==> config.mk <==
export PLATFORM = asap7
export DESIGN_NAME = d_sram_axi_bridge
export DESIGN_NICKNAME = d
export VERILOG_FILES = /design/src/rtl/axi_pkg.sv /design/src/rtl/wstrb_gen.sv /design/src/rtl/d_sram_axi_bridge.sv
export SDC_FILE = /design/constraint.sdc
export NUM_CORES = 1
export LEC_CHECK = 0
export BUFFER_PORTS_ARGS = -buffer_cell BUFx4_ASAP7_75t_R
export CAP_MARGIN = 20
export CORE_MARGIN = 1.5
export CORE_UTILIZATION = 44
export CORNER = TC
export CTS_BUF_LIST = BUFx8_ASAP7_75t_R
export CTS_CLUSTER_SIZE = 14
export DETAILED_ROUTE_END_ITERATION = 8
export PLACE_DENSITY = 0.83
export SYNTH_ARGS = -nofsm -noshare
export SYNTH_HDL_FRONTEND = slang
export SYNTH_SLANG_ARGS = --single-unit
==> constraint.sdc <==
# times in ps, capacitances in fF
create_clock -name clk -period 278 [get_ports clk]
set_input_delay 0 -clock clk [delete_from_list [all_inputs] [get_ports clk]]
set_output_delay 0 -clock clk [all_outputs]
set_load 1 [all_outputs]
==> src/rtl/axi_pkg.sv <==
// Shared AXI constants and the SRAM-to-AXI bridge state encoding and request payload.
package axi_pkg;

  localparam int unsigned AXI_ADDR_W = 32;
  localparam int unsigned AXI_DATA_W = 32;
  localparam int unsigned AXI_STRB_W = AXI_DATA_W / 8;
  localparam int unsigned AXI_ID_W   = 4;
  localparam int unsigned AXI_LEN_W  = 8;

  localparam logic [1:0] AXI_BURST_INCR = 2'b01;
  localparam logic [1:0] AXI_RESP_OKAY  = 2'b00;

  localparam logic [2:0] AXI_SIZE_BYTE = 3'd0;
  localparam logic [2:0] AXI_SIZE_HALF = 3'd1;
  localparam logic [2:0] AXI_SIZE_WORD = 3'd2;

  typedef enum logic [2:0] {
    BR_IDLE = 3'd0,
    BR_AR   = 3'd1,
    BR_R    = 3'd2,
    BR_AWW  = 3'd3,
    BR_B    = 3'd4
  } bridge_state_e;

  typedef struct packed {
    logic [AXI_ADDR_W-1:0] addr;
    logic [AXI_DATA_W-1:0] wdata;
    logic [1:0]            size;
    logic                  wr;
  } cache_req_t;

endpackage

==> src/rtl/wstrb_gen.sv <==
// Write-strobe decode from access size and low address bits; shared by both cache-side bridges.
module wstrb_gen
  import axi_pkg::*;
(
  input  logic [1:0]            size,
  input  logic [1:0]            addr_lo,
  output logic [AXI_STRB_W-1:0] wstrb_c
);

  always_comb begin
    wstrb_c = 4'b1111;
    case (size)
      AXI_SIZE_BYTE[1:0]: wstrb_c = 4'b0001 << addr_lo;
      AXI_SIZE_HALF[1:0]: wstrb_c = addr_lo[1] ? 4'b1100 : 4'b0011;
      default:            wstrb_c = 4'b1111;
    endcase
  end

endmodule

==> src/rtl/d_sram_axi_bridge.sv <==
// Single-outstanding bridge from the data cache SRAM-like port to single-beat AXI4 reads/writes.
module d_sram_axi_bridge
  import axi_pkg::*;
#(
  parameter logic [AXI_ID_W-1:0] RD_ID = 4'd0,
  parameter logic [AXI_ID_W-1:0] WR_ID = 4'd1
) (
  input  logic                  clk,
  input  logic                  rst,
  input  logic                  cache_data_req,
  input  logic                  cache_data_wr,
  input  logic [1:0]            cache_data_size,
  input  logic [AXI_ADDR_W-1:0] cache_data_addr,
  input  logic [AXI_DATA_W-1:0] cache_data_wdata,
  output logic [AXI_DATA_W-1:0] cache_data_rdata,
  output logic                  cache_data_addr_ok,
  output logic                  cache_data_data_ok,
  output logic [AXI_ID_W-1:0]   arid,
  output logic [AXI_ADDR_W-1:0] araddr,
  output logic [AXI_LEN_W-1:0]  arlen,
  output logic [2:0]            arsize,
  output logic [1:0]            arburst,
  output logic                  arvalid,
  input  logic                  arready,
  input  logic [AXI_ID_W-1:0]   rid,
  input  logic [AXI_DATA_W-1:0] rdata,
  input  logic [1:0]            rresp,
  input  logic                  rlast,
  input  logic                  rvalid,
  output logic                  rready,
  output logic [AXI_ID_W-1:0]   awid,
  output logic [AXI_ADDR_W-1:0] awaddr,
  output logic [AXI_LEN_W-1:0]  awlen,
  output logic [2:0]            awsize,
  output logic [1:0]            awburst,
  output logic                  awvalid,
  input  logic                  awready,
  output logic [AXI_DATA_W-1:0] wdata,
  output logic [AXI_STRB_W-1:0] wstrb,
  output logic                  wlast,
  output logic                  wvalid,
  input  logic                  wready,
  input  logic [AXI_ID_W-1:0]   bid,
  input  logic [1:0]            bresp,
  input  logic                  bvalid,
  output logic                  bready
);

  bridge_state_e state, state_nxt;
  cache_req_t    req_q;
  logic          aw_done, w_done;
  logic          aw_done_nxt, w_done_nxt;
  logic          aw_hs, w_hs;
  logic          unused_ok;

  // Response status and IDs carry no information with a single outstanding transaction.
  assign unused_ok = ^{rid, rlast, bid, rresp ^ AXI_RESP_OKAY, bresp ^ AXI_RESP_OKAY};

  always_ff @(posedge clk) begin
    if (rst) begin
      state   <= BR_IDLE;
      req_q   <= '0;
      aw_done <= 1'b0;
      w_done  <= 1'b0;
    end else begin
      state   <= state_nxt;
      aw_done <= aw_done_nxt;
      w_done  <= w_done_nxt;
      if (state == BR_IDLE && cache_data_req) begin
        req_q.addr  <= cache_data_addr;
        req_q.wdata <= cache_data_wdata;
        req_q.size  <= cache_data_size;
        req_q.wr    <= cache_data_wr;
      end
    end
  end

  assign aw_hs = awvalid & awready;
  assign w_hs  = wvalid & wready;

  // Next state and cache-side handshake pulses.
  always_comb begin
    state_nxt          = state;
    aw_done_nxt        = aw_done;
    w_done_nxt         = w_done;
    cache_data_addr_ok = 1'b0;
    cache_data_data_ok = 1'b0;
    case (state)
      BR_IDLE: begin
        if (cache_data_req) state_nxt = cache_data_wr ? BR_AWW : BR_AR;
      end
      BR_AR: begin
        if (arready) begin
          cache_data_addr_ok = 1'b1;
          state_nxt          = BR_R;
        end
      end
      BR_R: begin
        if (rvalid) begin
          cache_data_data_ok = 1'b1;
          state_nxt          = BR_IDLE;
        end
      end
      BR_AWW: begin
        aw_done_nxt = aw_done | aw_hs;
        w_done_nxt  = w_done | w_hs;
        if (aw_done_nxt && w_done_nxt) begin
          cache_data_addr_ok = 1'b1;
          state_nxt          = BR_B;
          aw_done_nxt        = 1'b0;
          w_done_nxt         = 1'b0;
        end
      end
      BR_B: begin
        if (bvalid) begin
          cache_data_data_ok = 1'b1;
          state_nxt          = BR_IDLE;
        end
      end
      default: state_nxt = BR_IDLE;
    endcase
  end

  assign cache_data_rdata = rdata;

  assign arid    = RD_ID;
  assign araddr  = req_q.addr;
  assign arlen   = '0;
  assign arsize  = {1'b0, req_q.size};
  assign arburst = AXI_BURST_INCR;
  assign arvalid = (state == BR_AR);
  assign rready  = (state == BR_R);

  assign awid    = WR_ID;
  assign awaddr  = req_q.addr;
  assign awlen   = '0;
  assign awsize  = {1'b0, req_q.size};
  assign awburst = AXI_BURST_INCR;
  assign awvalid = (state == BR_AWW) && !aw_done;
  assign wvalid  = (state == BR_AWW) && !w_done;
  assign wdata   = req_q.wdata;
  assign wlast   = 1'b1;
  assign bready  = (state == BR_B);

  wstrb_gen u_wstrb_gen (
    .size    (req_q.size),
    .addr_lo (req_q.addr[1:0]),
    .wstrb_c (wstrb)
  );

endmodule
After elaboration in Yosys (flattened, before gate mapping) --
Index checks and enable logic that the tools add are counted.
Cells by class: bitwise logic cells 4, shifts and indexed selects 1, equal/unequal tests 10, multiplexer cells 17, reduce and logical (&&, ||, !) cells 9
Operators by type and width (count):
- $mux 3 | 5
- $pmux 3 s5 | 1
- $ne 2x2->1 const B | 4
- $pmux 4 s2 | 1
- $eq 3x2->1 const B | 2
- $mux 1 | 6
- $reduce_and 5->1 | 1
- $logic_and 1x1->1 | 4
- $mux 4 | 1
- $pmux 1 s2 | 2
- $shl 1x2->4 const A | 1
- $eq 3x1->1 const B | 1
- $eq 3x3->1 const B | 1
- $logic_not 3->1 | 1
- $and 1x1->1 | 2
- $eq 2x1->1 const B | 1
- $logic_not 1->1 | 2
- $logic_not 2->1 | 1
- $mux 2 | 1
- $ne 2x1->1 const B | 1
- $or 1x1->1 | 2
Word-level totals: bits of input ports 120, flip-flop bits (word level) 71, output and inout port bits 174, logic and storage cells 47

Logic depth before layout (Yosys ltp) --
Gate-level depths: netlist of run 1.
word-level depth 7, mapped depth 6, depth with buffers taken out 5

Modules after synthesis --
A second synthesis of run 1 with hierarchy kept.
Unflattened totals: cells, all modules 443, area total of the unflattened synthesis 51.467 um2
By module, submodules not included:
- d_sram_axi_bridge | cells an instance 435, seq. area each 20.704 um2, times used 1, area an instance 50.811 um2
- wstrb_gen | cells an instance 8, seq. area each 0.000 um2, times used 1, area an instance 0.656 um2

Least setup slack after synthesis of run 1 --
OpenSTA, ideal clock, no wires.
path kind register to register, from reg state[0], to reg req_q, in the netlist araddr[0], arrival 193.4 ps, path buffers 3, clock period less this slack 213.5 ps, stages on the path, launching flop included 7, path slack 64.5 ps, required time 257.9 ps, library setup time 20.1 ps, cell sequence DFFHQNx1 -> BUFx6f -> AND3x4 -> NAND2x2 -> BUFx6f -> BUFx3 -> OA211x2
On the way: cells in the longest elaborated chain, start to end 2
Ends and longest elaborated chain:
- from (decl) | line d_sram_axi_bridge.sv:49 | bridge_state_e state, state_nxt;
- from (signal assigned) | line d_sram_axi_bridge.sv:66 | state <= state_nxt;
- $logic_not 3->1 | line d_sram_axi_bridge.sv:69 | if (state == BR_IDLE && cache_data_req) begin
- $logic_and 1x1->1 | line d_sram_axi_bridge.sv:69
- to (decl) | line d_sram_axi_bridge.sv:50 | cache_req_t req_q;
Every way passes these cells. A chain may end at the register's enable or synchronous reset.

Final worst setup path of run 1 --
from reg state[1], to out cache_data_addr_ok
On the way: cells in the longest elaborated chain, start to end 7, elaborated cells between the ends (all ways) 11, classes of those cells 2 x eq/ne; 2 x mux; 4 x bitwise; 3 x reduce/logical
Ends and longest elaborated chain:
- $eq 3x2->1 | line d_sram_axi_bridge.sv:88, d_sram_axi_bridge.sv:139, d_sram_axi_bridge.sv:140
- $logic_and 1x1->1, on equally long branches | line d_sram_axi_bridge.sv:139, d_sram_axi_bridge.sv:140
- $and 1x1->1, on equally long branches | line d_sram_axi_bridge.sv:78, d_sram_axi_bridge.sv:79
- $or 1x1->1, on equally long branches | line d_sram_axi_bridge.sv:105, d_sram_axi_bridge.sv:106
- $logic_and 1x1->1 | line d_sram_axi_bridge.sv:107 | if (aw_done_nxt && w_done_nxt) begin
- $mux 1 | line d_sram_axi_bridge.sv:107
- $pmux 1 s2 (*) | line d_sram_axi_bridge.sv:88 | case (state)
- to (decl) | line d_sram_axi_bridge.sv:16 | output logic cache_data_addr_ok,
Every way passes the cells marked *; elsewhere a longest branch is shown, timed or not.

==> results.cfg, run 1 <==
[run_status]
status = finished clean

[placed_design]
hpwl_um = 1060
dpl_cell_area_um2 = 65.1
gp_congestion = 0.562
port_buffers = 185
place_inst = 622

[cts]
root_buffer = BUFx8
postCtsHoldBufs = 71
post-cts-setup-buffers = 0
cts_tree = done
cts_resized = 0
cts_made_buffers = 9
h-tree-depth = 3
clk_latency_ps = 52
clock_path_buffers = 2
cts_sinks = 71
clk_pin_slew_ps = 14

[finish]
diodes = 0
instances_no_fill = 708
final_cell_mix = BUFx4, INVx1, AO21x1, DFFHQNx1, BUFx2
layout_commonest_cell = BUFx4
finalInstanceArea_um2 = 72.3
finalNetCount = 746
layout-drive-gt1-share_pct = 56.3
fin_util_pct = 63.2
area_growth_pct = 38.2

[setup_path]
cp_data_required_time_ps = 278
worstPathCellList = INVx1 -> AND3x1 -> AO32x1 -> BUFx4
cp-end-kind = output pin
cp-start-kind = flop
crit_path_top_delay_cell = DFFHQNx1
path_max_fanout = 8
arrival_ps = 266
slowest_delay_ps = 76
regToRegSetupSlack_ps = 13
crit_type = reg2out

[pwr]
seqPwrFrac_pct = 33.4
p_leak_nw = 69.6
p_per_area_nw_per_um2 = 20300
p_int_mw = 1.02
p_total_mw = 1.47
swShare_pct = 30.5
power_frac_clock_pct = 15.5
p_switching_mw = 0.448
vdd_drop_max_v = 0.0100
p_comb_share_pct = 51.1

[timing]
period_share_pct = 95.7
rsz0062_at_grt = false
max_clock_freq_mhz = 3760
slew_viol_final = 0
tns_ps = 0
min_period_ps = 266
finalHoldViolCount = 0
clock_skew_ps = 2.43
slew_headroom_pct = 67.3
worst_slew_pin_slew_ps = 105
setup-violations-final = 0

[drt]
routed_wl_um = 1460
num_vias = 4529
drtAntennaViolNets = 0
wire_per_inst_um = 2.06
drt-vias-per-instance = 6.40
first_pass_iters = 3
drtIter0Drc = 90
drc_errors = 0

[synthesis]
synth_seq_cells = 71
yosysSeqAreaShare_pct = 39.6
synth_cells = 450
synth_ff_type = DFFHQNx1
yosysWarnings = 1
syn-mean-instance-area_um2 = 0.116
synth.distinct_cells = 27
async_reset_ff_share_pct = 0
netlist_area_um2 = 52.3

[die]
io_pins = 294
row_count = 39
dieWidth_um = 13.9
fp.dieH_um = 13.9
fp.dieArea_um2 = 193
core_area_um2 = 114
start_util_pct = 45.8

[job]
cap_violations = 0

[grt]
grt_pass1_vias = 4352
grt_max_degree = 68
grt_pass1_wl_um = 2220
grt_use_total_pct = 8.85
grt_overflow = 0

[min_path]
hp-class = in2out
-- stage by stage --
| stage | setup slack, ps | hold slack, ps |
|---|---|---|
| after floorplan | 64.5 | 10.4 |
| after global placement | 23.2 | 0.0207 |
| after detailed placement | 18.2 | 0.0207 |
| after CTS | 10.6 | 0.0207 |
| after global routing | 3.82 | 0.0231 |
| final | 11.9 | 0.0207 |
-- synth_stat cells (2+ instances only) --
master    instances  area, µm²
AND2x2            6      0.525
AND3x1            4      0.350
AO21x1           72       6.30
AO221x1           2      0.292
AO32x1            2      0.233
AOI211x1          2      0.350
BUFx12f           4       1.05
BUFx2           116       8.46
BUFx3             5      0.437
BUFx6f            3      0.437
DFFHQNx1         71       20.7
INVx1            73       3.19
NAND2x1           8      0.700
NOR2x1            2      0.175
OA211x2          67       7.81
OR3x1             2      0.175
-- cells by family (layout without fill, tap and decap cells) --
| logic type | Yosys count | after routing | share of synthesized area, % |
|---|---|---|---|
| AOI/OAI and AO/OA | 148 | 148 | 29.3 |
| buffers and inverters | 203 | 354 | 26.2 |
| DFF | 71 | 71 | 39.6 |
| other | 2 | 31 | 0.167 |
| and+or+nand+nor | 26 | 26 | 4.71 |
-- flip-flops by register name (all words and copies together) (netlist names) --
| name | count |
|---|---|
| arsize | 2 |
| state | 3 |
| araddr | 32 |
| w_done | 1 |
| wdata | 32 |
| aw_done | 1 |
-- final timing paths --
kind / end / start / cells past startpoint
setup / recovery: cache_data_addr_ok / state[1] / 4
hold / removal: cache_data_rdata[21] / rdata[21] / 0
setup reg to reg: wdata[1] / state[0] / 4
hold reg to reg: w_done / w_done / 2
-- critical path, delay by kind of cell (launching register included) --
| family | cells | cell delay [ps] |
|---|---|---|
| compound gates | 1 | 37 |
| buf+inv | 2 | 49 |
| flops | 1 | 76 |
| simple gates | 1 | 51 |
-- per-layer routing --
layer	up-vias	global-route usage (%)	routed length (µm)
M4	166	5.79	218
M1	1703	-	-
M2	2247	17.0	476
M6	0	0.285	3
M3	401	16.9	651
M5	12	3.82	104
M7	-	0	0
-- power groups by stage --
stage	clock network, mW	logic, mW	registers [mW]
finish	0.227	0.751	0.491
global route	0.242	0.788	0.494
CTS	0.231	0.753	0.491
detailed placement	0	0.733	0.501
global placement	0	0.724	0.500
floorplan	0	0.558	0.489
-- layout make-up --
cell class,count,area (µm²)
clock inverter,5,0.233
inverter,75,3.34
sequential,71,20.7
multi-input combinational,174,17.8
tie,31,1.36
tap,78,2.27
clock buffer,10,1.75
fill,576,42.0
timing repair buffer,264,24.8
Note: power is estimated with default switching activity, not from simulation.
==> run 2: changes to the inputs <==
--- a/config.mk
+++ b/config.mk
@@ -6,7 +6,6 @@
 export NUM_CORES = 1
 export LEC_CHECK = 0
 export BUFFER_PORTS_ARGS = -buffer_cell BUFx4_ASAP7_75t_R
-export CAP_MARGIN = 20
 export CORE_MARGIN = 1.5
 export CORE_UTILIZATION = 44
 export CORNER = TC
@@ -16,4 +15,6 @@
 export PLACE_DENSITY = 0.83
 export SYNTH_ARGS = -nofsm -noshare
 export SYNTH_HDL_FRONTEND = slang
+export SYNTH_HIERARCHICAL = 1
+export SYNTH_MINIMUM_KEEP_SIZE = 0
 export SYNTH_SLANG_ARGS = --single-unit
==> constraint.sdc (replaced) <==
# times in ps, capacitances in fF
create_clock -name clk -period 300 [get_ports clk]
set_input_delay 0 -clock clk [delete_from_list [all_inputs] [get_ports clk]]
set_output_delay 0 -clock clk [all_outputs]
set_load 1 [all_outputs]
==> run 2 against run 1 <==
Net effect: global-route usage fell by 0.68 points; synthesized area decreased by 1.6%; synthesized cell count shrank 1.6%; setup slack improved by 6.0 ps; worst hold slack is essentially flat; cell area rose by 0.52%; utilization up 0.65 points; via count down 8.2%; die area shrank 1.2%; combinational power is 17% lower; clock-buffer cell count increased by 2; critical path type unchanged; sequential share of layout area is 0.13 points lower.
==> results.cfg, run 2 <==
[synthesis]
synth_compound_area_share_pct = 18.9
synth-simple-area-share_pct = 14.9
syn-mean-instance-area_um2 = 0.116
synth_top_area_share_pct = 40.2
synth_ff_type = DFFHQNx1
yosys.area_share.xor_xnor_pct = 0
synth_top_area_cell = DFFHQNx1
synth_cells = 443
synth_area_leaders = DFFHQNx1, OA211x2, BUFx2
yosysWarnings = 33
synth_seq_cells = 71
yosysMostFrequentCell = BUFx2
synth_fa_ha_area_share_pct = 0
synth_common_cells = BUFx2, INVx1, DFFHQNx1
synth.distinct_cells = 26
async_reset_ff_share_pct = 0
netlist_area_um2 = 51.5
yosysSeqAreaShare_pct = 40.2
synth_comb_area_leader = buffers and inverters

[pwr]
p_leak_nw = 69.9
vdd_drop_max_v = 0.0106
p_per_area_nw_per_um2 = 18400

[setup_path]
path_max_fanout = 4
crit_family = compound AO/OA/AOI/OAI gates
cp_data_required_time_ps = 300
cp-end-kind = output pin
r2r_start = state[0]
crit_type = reg2out
cp-start-kind = flop
r2r-end = arsize[0]
crit_buf_inv = 2
arrival_ps = 282
worstPathCellList = INVx1 -> AND3x1 -> AO21x1 -> OA211x2 -> AO21x2 -> BUFx4
regToRegSetupSlack_ps = 30
slowest_delay_ps = 65
ff2ff_path_depth = 6
crit_path_top_delay_cell = DFFHQNx1

[cts]
root_buffer = BUFx8
clock_path_buffers = 2
cts_sinks = 71
clk_pin_slew_ps = 15
h-tree-depth = 3
cts_tree = done
clk_latency_ps = 52
cts_made_buffers = 9

[placed_design]
port_buffers = 185
hpwl_um = 1010
place_inst = 619
gp_congestion = 0.540

[grt]
grt_pass1_wl_um = 2080
grt_pass1_vias = 4118
grt_overflow = 0
grt_max_degree = 68
grt_use_total_pct = 8.17

[die]
row_count = 39
io_pins = 294
core_area_um2 = 114
start_util_pct = 45.3
dieWidth_um = 13.8
fp.dieH_um = 13.8
fp.dieArea_um2 = 191

[drt]
drc_errors = 0
num_vias = 4159
routed_wl_um = 1320
wire_per_inst_um = 1.86
drtIter0Drc = 87
drt-vias-per-instance = 5.87
first_pass_iters = 4
drtAntennaViolNets = 0

[timing]
tns_ps = 0
setup-violations-final = 0
rsz0062_at_grt = false
clock_skew_ps = 3.02
worst_slew_pin_slew_ps = 110
min_period_ps = 282
slew_viol_final = 0
period_share_pct = 94.0
slew_headroom_pct = 65.6
finalHoldViolCount = 0
max_clock_freq_mhz = 3550

[finish]
area_growth_pct = 41.1
fill_cells = 521
layout-drive-gt1-share_pct = 57.8
instances_no_fill = 709
final_cell_mix = BUFx4, INVx1, BUFx2, DFFHQNx1, NAND2x1
layout_commonest_cell = BUFx4
finalNetCount = 747
diodes = 0

[min_path]
min-delay-start = rdata[30]
hp-class = in2out
whs_path_depth = 0
hold_end = cache_data_rdata[30]

[run_status]
status = finished clean

[job]
cap_violations = 0
==> run 2: cell count changes in the layout (fill, tap and decap cells not counted), sizes merged, moves of 2 or more <==
cell	previous run	this run
AND2	6	4
AO21	73	7
BUF	274	277
INV	80	82
NAND2	9	70
OA21	1	3
OAI21	0	2
OR2	1	3
OR3	2	0
==> run 2: worst reg2reg max path, stage delays in order (launching register included) <==
cell      delay [ps]
DFFHQNx2          74
BUFx3             29
NAND2x2            9
OR2x2             26
BUFx10            34
NAND2x1           54
OA211x2           30
==> run 2: through the flow <==
step / util (%) / area [µm²] / power [mW] / hold slack, ps / setup slack, ps
6_report: 63.9 / 72.6 / 1.34 / 0.0208 / 18.0
5_1_grt: 63.9 / 72.6 / 1.39 / 0.0240 / 5.38
4_1_cts: 63.6 / 72.4 / 1.34 / 0.0207 / 8.72
3_5_place_dp: 57.0 / 64.8 / 1.08 / 0.0207 / 45.3
3_3_place_gp: 57.0 / 64.8 / 1.08 / 0.0207 / 48.2
2_1_floorplan: - / 52.7 / 0.908 / -3.53 / 73.8
==> run 2: worst max-delay path by stage <==
stage	start	to	slack (ps)	depth (start not counted)
finish	state[1]	cache_data_addr_ok	18	6
global route	state[1]	cache_data_addr_ok	5	6
CTS	state[0]	cache_data_addr_ok	9	6
detailed placement	state[0]	wdata[4]	45	5
global placement	state[0]	wdata[4]	48	4
floorplan	state[0]	state[0]	74	6
==> run 2: what timing repair did <==
item	in CTS	in global routing
pin swaps	0	0
endpoints found under the setup margin	1	1
setup buffers	0	3
endpoints found under the hold margin	70	0
gates resized for setup	1	0
hold buffers	72	0
==> run 2: cell families after synthesis <==
logic type / Yosys count
AOI/OAI and AO/OA: 84
buffers and inverters: 200
DFF: 71
other: 2
and+or+nand+nor: 86
==> run 2: routing by layer <==
layer	vias to the layer above	global-route usage (%)	wire, µm	part of all wire [%]
M6	0	0.256	2	0.15
M7	-	0	0	0
M5	14	3.94	111	8.4
M1	1633	-	-	-
M2	2022	16.2	468	36
M4	159	4.57	149	11
M3	331	15.4	584	44
==> run 2: cell type report <==
type	count	area [µm²]	share of cell area, %
well taps	78	2.27	3.13
clock buffers	12	2.10	2.89
clock inverters	3	0.204	0.281
tie cells	31	1.36	1.87
multi-input cells	170	17.4	24.0
repair buffers	265	25.1	34.5
inverters	79	3.51	4.84
flip-flops and latches	71	20.7	28.5
==> run 2: power breakdown <==
group | switching [mW] | internal, mW
sequential | 0.0579 | 0.418
clock | 0.0986 | 0.138
combinational | 0.254 | 0.370
total | 0.411 | 0.926
==> run 3: changes to the inputs <==
--- a/config.mk
+++ b/config.mk
@@ -6,7 +6,7 @@
 export NUM_CORES = 1
 export LEC_CHECK = 0
 export BUFFER_PORTS_ARGS = -buffer_cell BUFx4_ASAP7_75t_R
-export CORE_MARGIN = 1.5
+export CORE_MARGIN = 1
 export CORE_UTILIZATION = 44
 export CORNER = TC
 export CTS_BUF_LIST = BUFx8_ASAP7_75t_R
==> run 3 against run 2 <==
Net effect: non-clock buffer count grew 1; combinational power barely moved; sequential cell count stayed put; sequential share of layout area hardly changed; clock power shrank 5%; clock skew fell by 0.26 ps; largest power group unchanged.
==> results.cfg, run 3 (synthesized netlist as in run 2, its figures left out) <==
[setup_path]
arrival_ps = 284
cp_data_required_time_ps = 300
cp-start-kind = flop
path_max_fanout = 4
cp-end-kind = output pin
crit_type = reg2out

[cts]
root_buffer = BUFx8
clk_latency_ps = 52
clock_path_buffers = 2
h-tree-depth = 3
clk_pin_slew_ps = 15
cts_sinks = 71
cts_made_buffers = 9
cts_tree = done

[placed_design]
gp_congestion = 0.555
dpl_cell_area_um2 = 64.8
hpwl_um = 894
port_buffers = 185

[die]
dieWidth_um = 12.8
fp.dieH_um = 12.8
row_count = 39
core_area_um2 = 113
fp.dieArea_um2 = 164
io_pins = 294
start_util_pct = 45.5

[drt]
wire_per_inst_um = 1.73
route.m3.wl_um = 573
drc_errors = 0
wl_m2_um = 414
drt-vias-per-instance = 5.83
route.m4.wl_um = 143
first_pass_iters = 2
drtIter0Drc = 82
top_layer = M6
num_vias = 4137
drtAntennaViolNets = 0
routed_wl_um = 1230

[pwr]
p_comb_share_pct = 47.1
seqPwrFrac_pct = 35.9
power_frac_clock_pct = 17.0
p_int_mw = 0.915
swShare_pct = 30.9
vdd_drop_max_v = 0.00884
p_leak_nw = 69.7
p_switching_mw = 0.410
p_per_area_nw_per_um2 = 18300

[timing]
clock_skew_ps = 2.76
slew_viol_final = 0
period_share_pct = 94.7
min_period_ps = 284
setup-violations-final = 0
worst_slew_pin_slew_ps = 107
slew_headroom_pct = 66.5
rsz0062_at_grt = false
finalHoldViolCount = 0
tns_ps = 0
max_clock_freq_mhz = 3520

[grt]
grt_use_total_pct = 9.07
grt_pass1_vias = 4206
grt_max_degree = 65
grt_overflow = 0
grt_pass1_wl_um = 1960

[min_path]
hp-class = in2out

[finish]
finalInstanceArea_um2 = 72.5
finalNetCount = 748
layout_commonest_cell = BUFx4
layout-drive-gt1-share_pct = 57.9
diodes = 0
area_growth_pct = 40.9
final_cell_mix = BUFx4, INVx1, BUFx2, DFFHQNx1, NAND2x1

[job]
cap_violations = 0

[run_status]
status = finished clean
-- run 3: cell count changes in the layout (fill, tap and decap cells not counted), sizes merged --
cell,delta
INV,+1
-- run 3: timing repair --
item / CTS / global route
hold buffers: 72 / 0
endpoints found under the hold margin: 70 / 0
setup buffers: 0 / 3
endpoints found under the setup margin: 1 / 1
gates resized for setup: 1 / 0
-- run 3: final timing paths --
path | start | slack, ps | depth (start not counted) | endpoint
worst max-delay path | state[1] | 16 | 6 | cache_data_addr_ok
worst min register to register | aw_done | 78 | 2 | aw_done
worst min-delay path | rdata[25] | 0.02 | 0 | cache_data_rdata[25]
worst max register to register | state[0] | 29 | 6 | arsize[0]
-- run 3: area by class of cell --
| cell class | instances | area (µm²) |
|---|---|---|
| clock inverter | 4 | 0.248 |
| multi-input combinational | 170 | 17.4 |
| inverter | 79 | 3.51 |
| tap | 78 | 2.27 |
| clock buffer | 11 | 1.92 |
| fill | 535 | 40.6 |
| sequential | 71 | 20.7 |
| timing repair buffer | 266 | 25.1 |
| tie | 31 | 1.36 |
-- run 3: per-stage QoR --
step	power, mW	setup slack, ps	hold WS [ps]	utilization (%)	cells
finish	1.33	16.0	0.0207	64.1	710
CTS	1.32	7.95	0.0207	63.9	707
detailed placement	1.08	43.0	0.0207	57.3	620
global route	1.37	4.66	0.0242	64.1	710
floorplan	0.908	73.8	-3.53	-	472
global placement	1.07	45.8	0.0207	57.3	620
-- run 3: worst max-delay path, stage by stage (launching register included) --
cell      delay [ps]
DFFHQNx1          65
INVx1             24
AND3x1            23
AO21x1            25
OA211x2           41
AO21x2            26
BUFx4             25
-- run 3: power groups by stage --
stage,Clock (mW),Sequential (mW),Combinational [mW]
after floorplan,0,0.474,0.434
after global placement,0,0.486,0.588
after detailed placement,0,0.487,0.595
after CTS,0.228,0.479,0.615
after global routing,0.237,0.481,0.657
final,0.225,0.476,0.624
-- run 3: layer usage --
layer / track usage (%) / vias up
M7: 0 / -
M6: 0.269 / 0
M5: 4.54 / 18
M4: 4.18 / 171
M3: 17.7 / 322
M2: 18.1 / 1991
M1: - / 1635
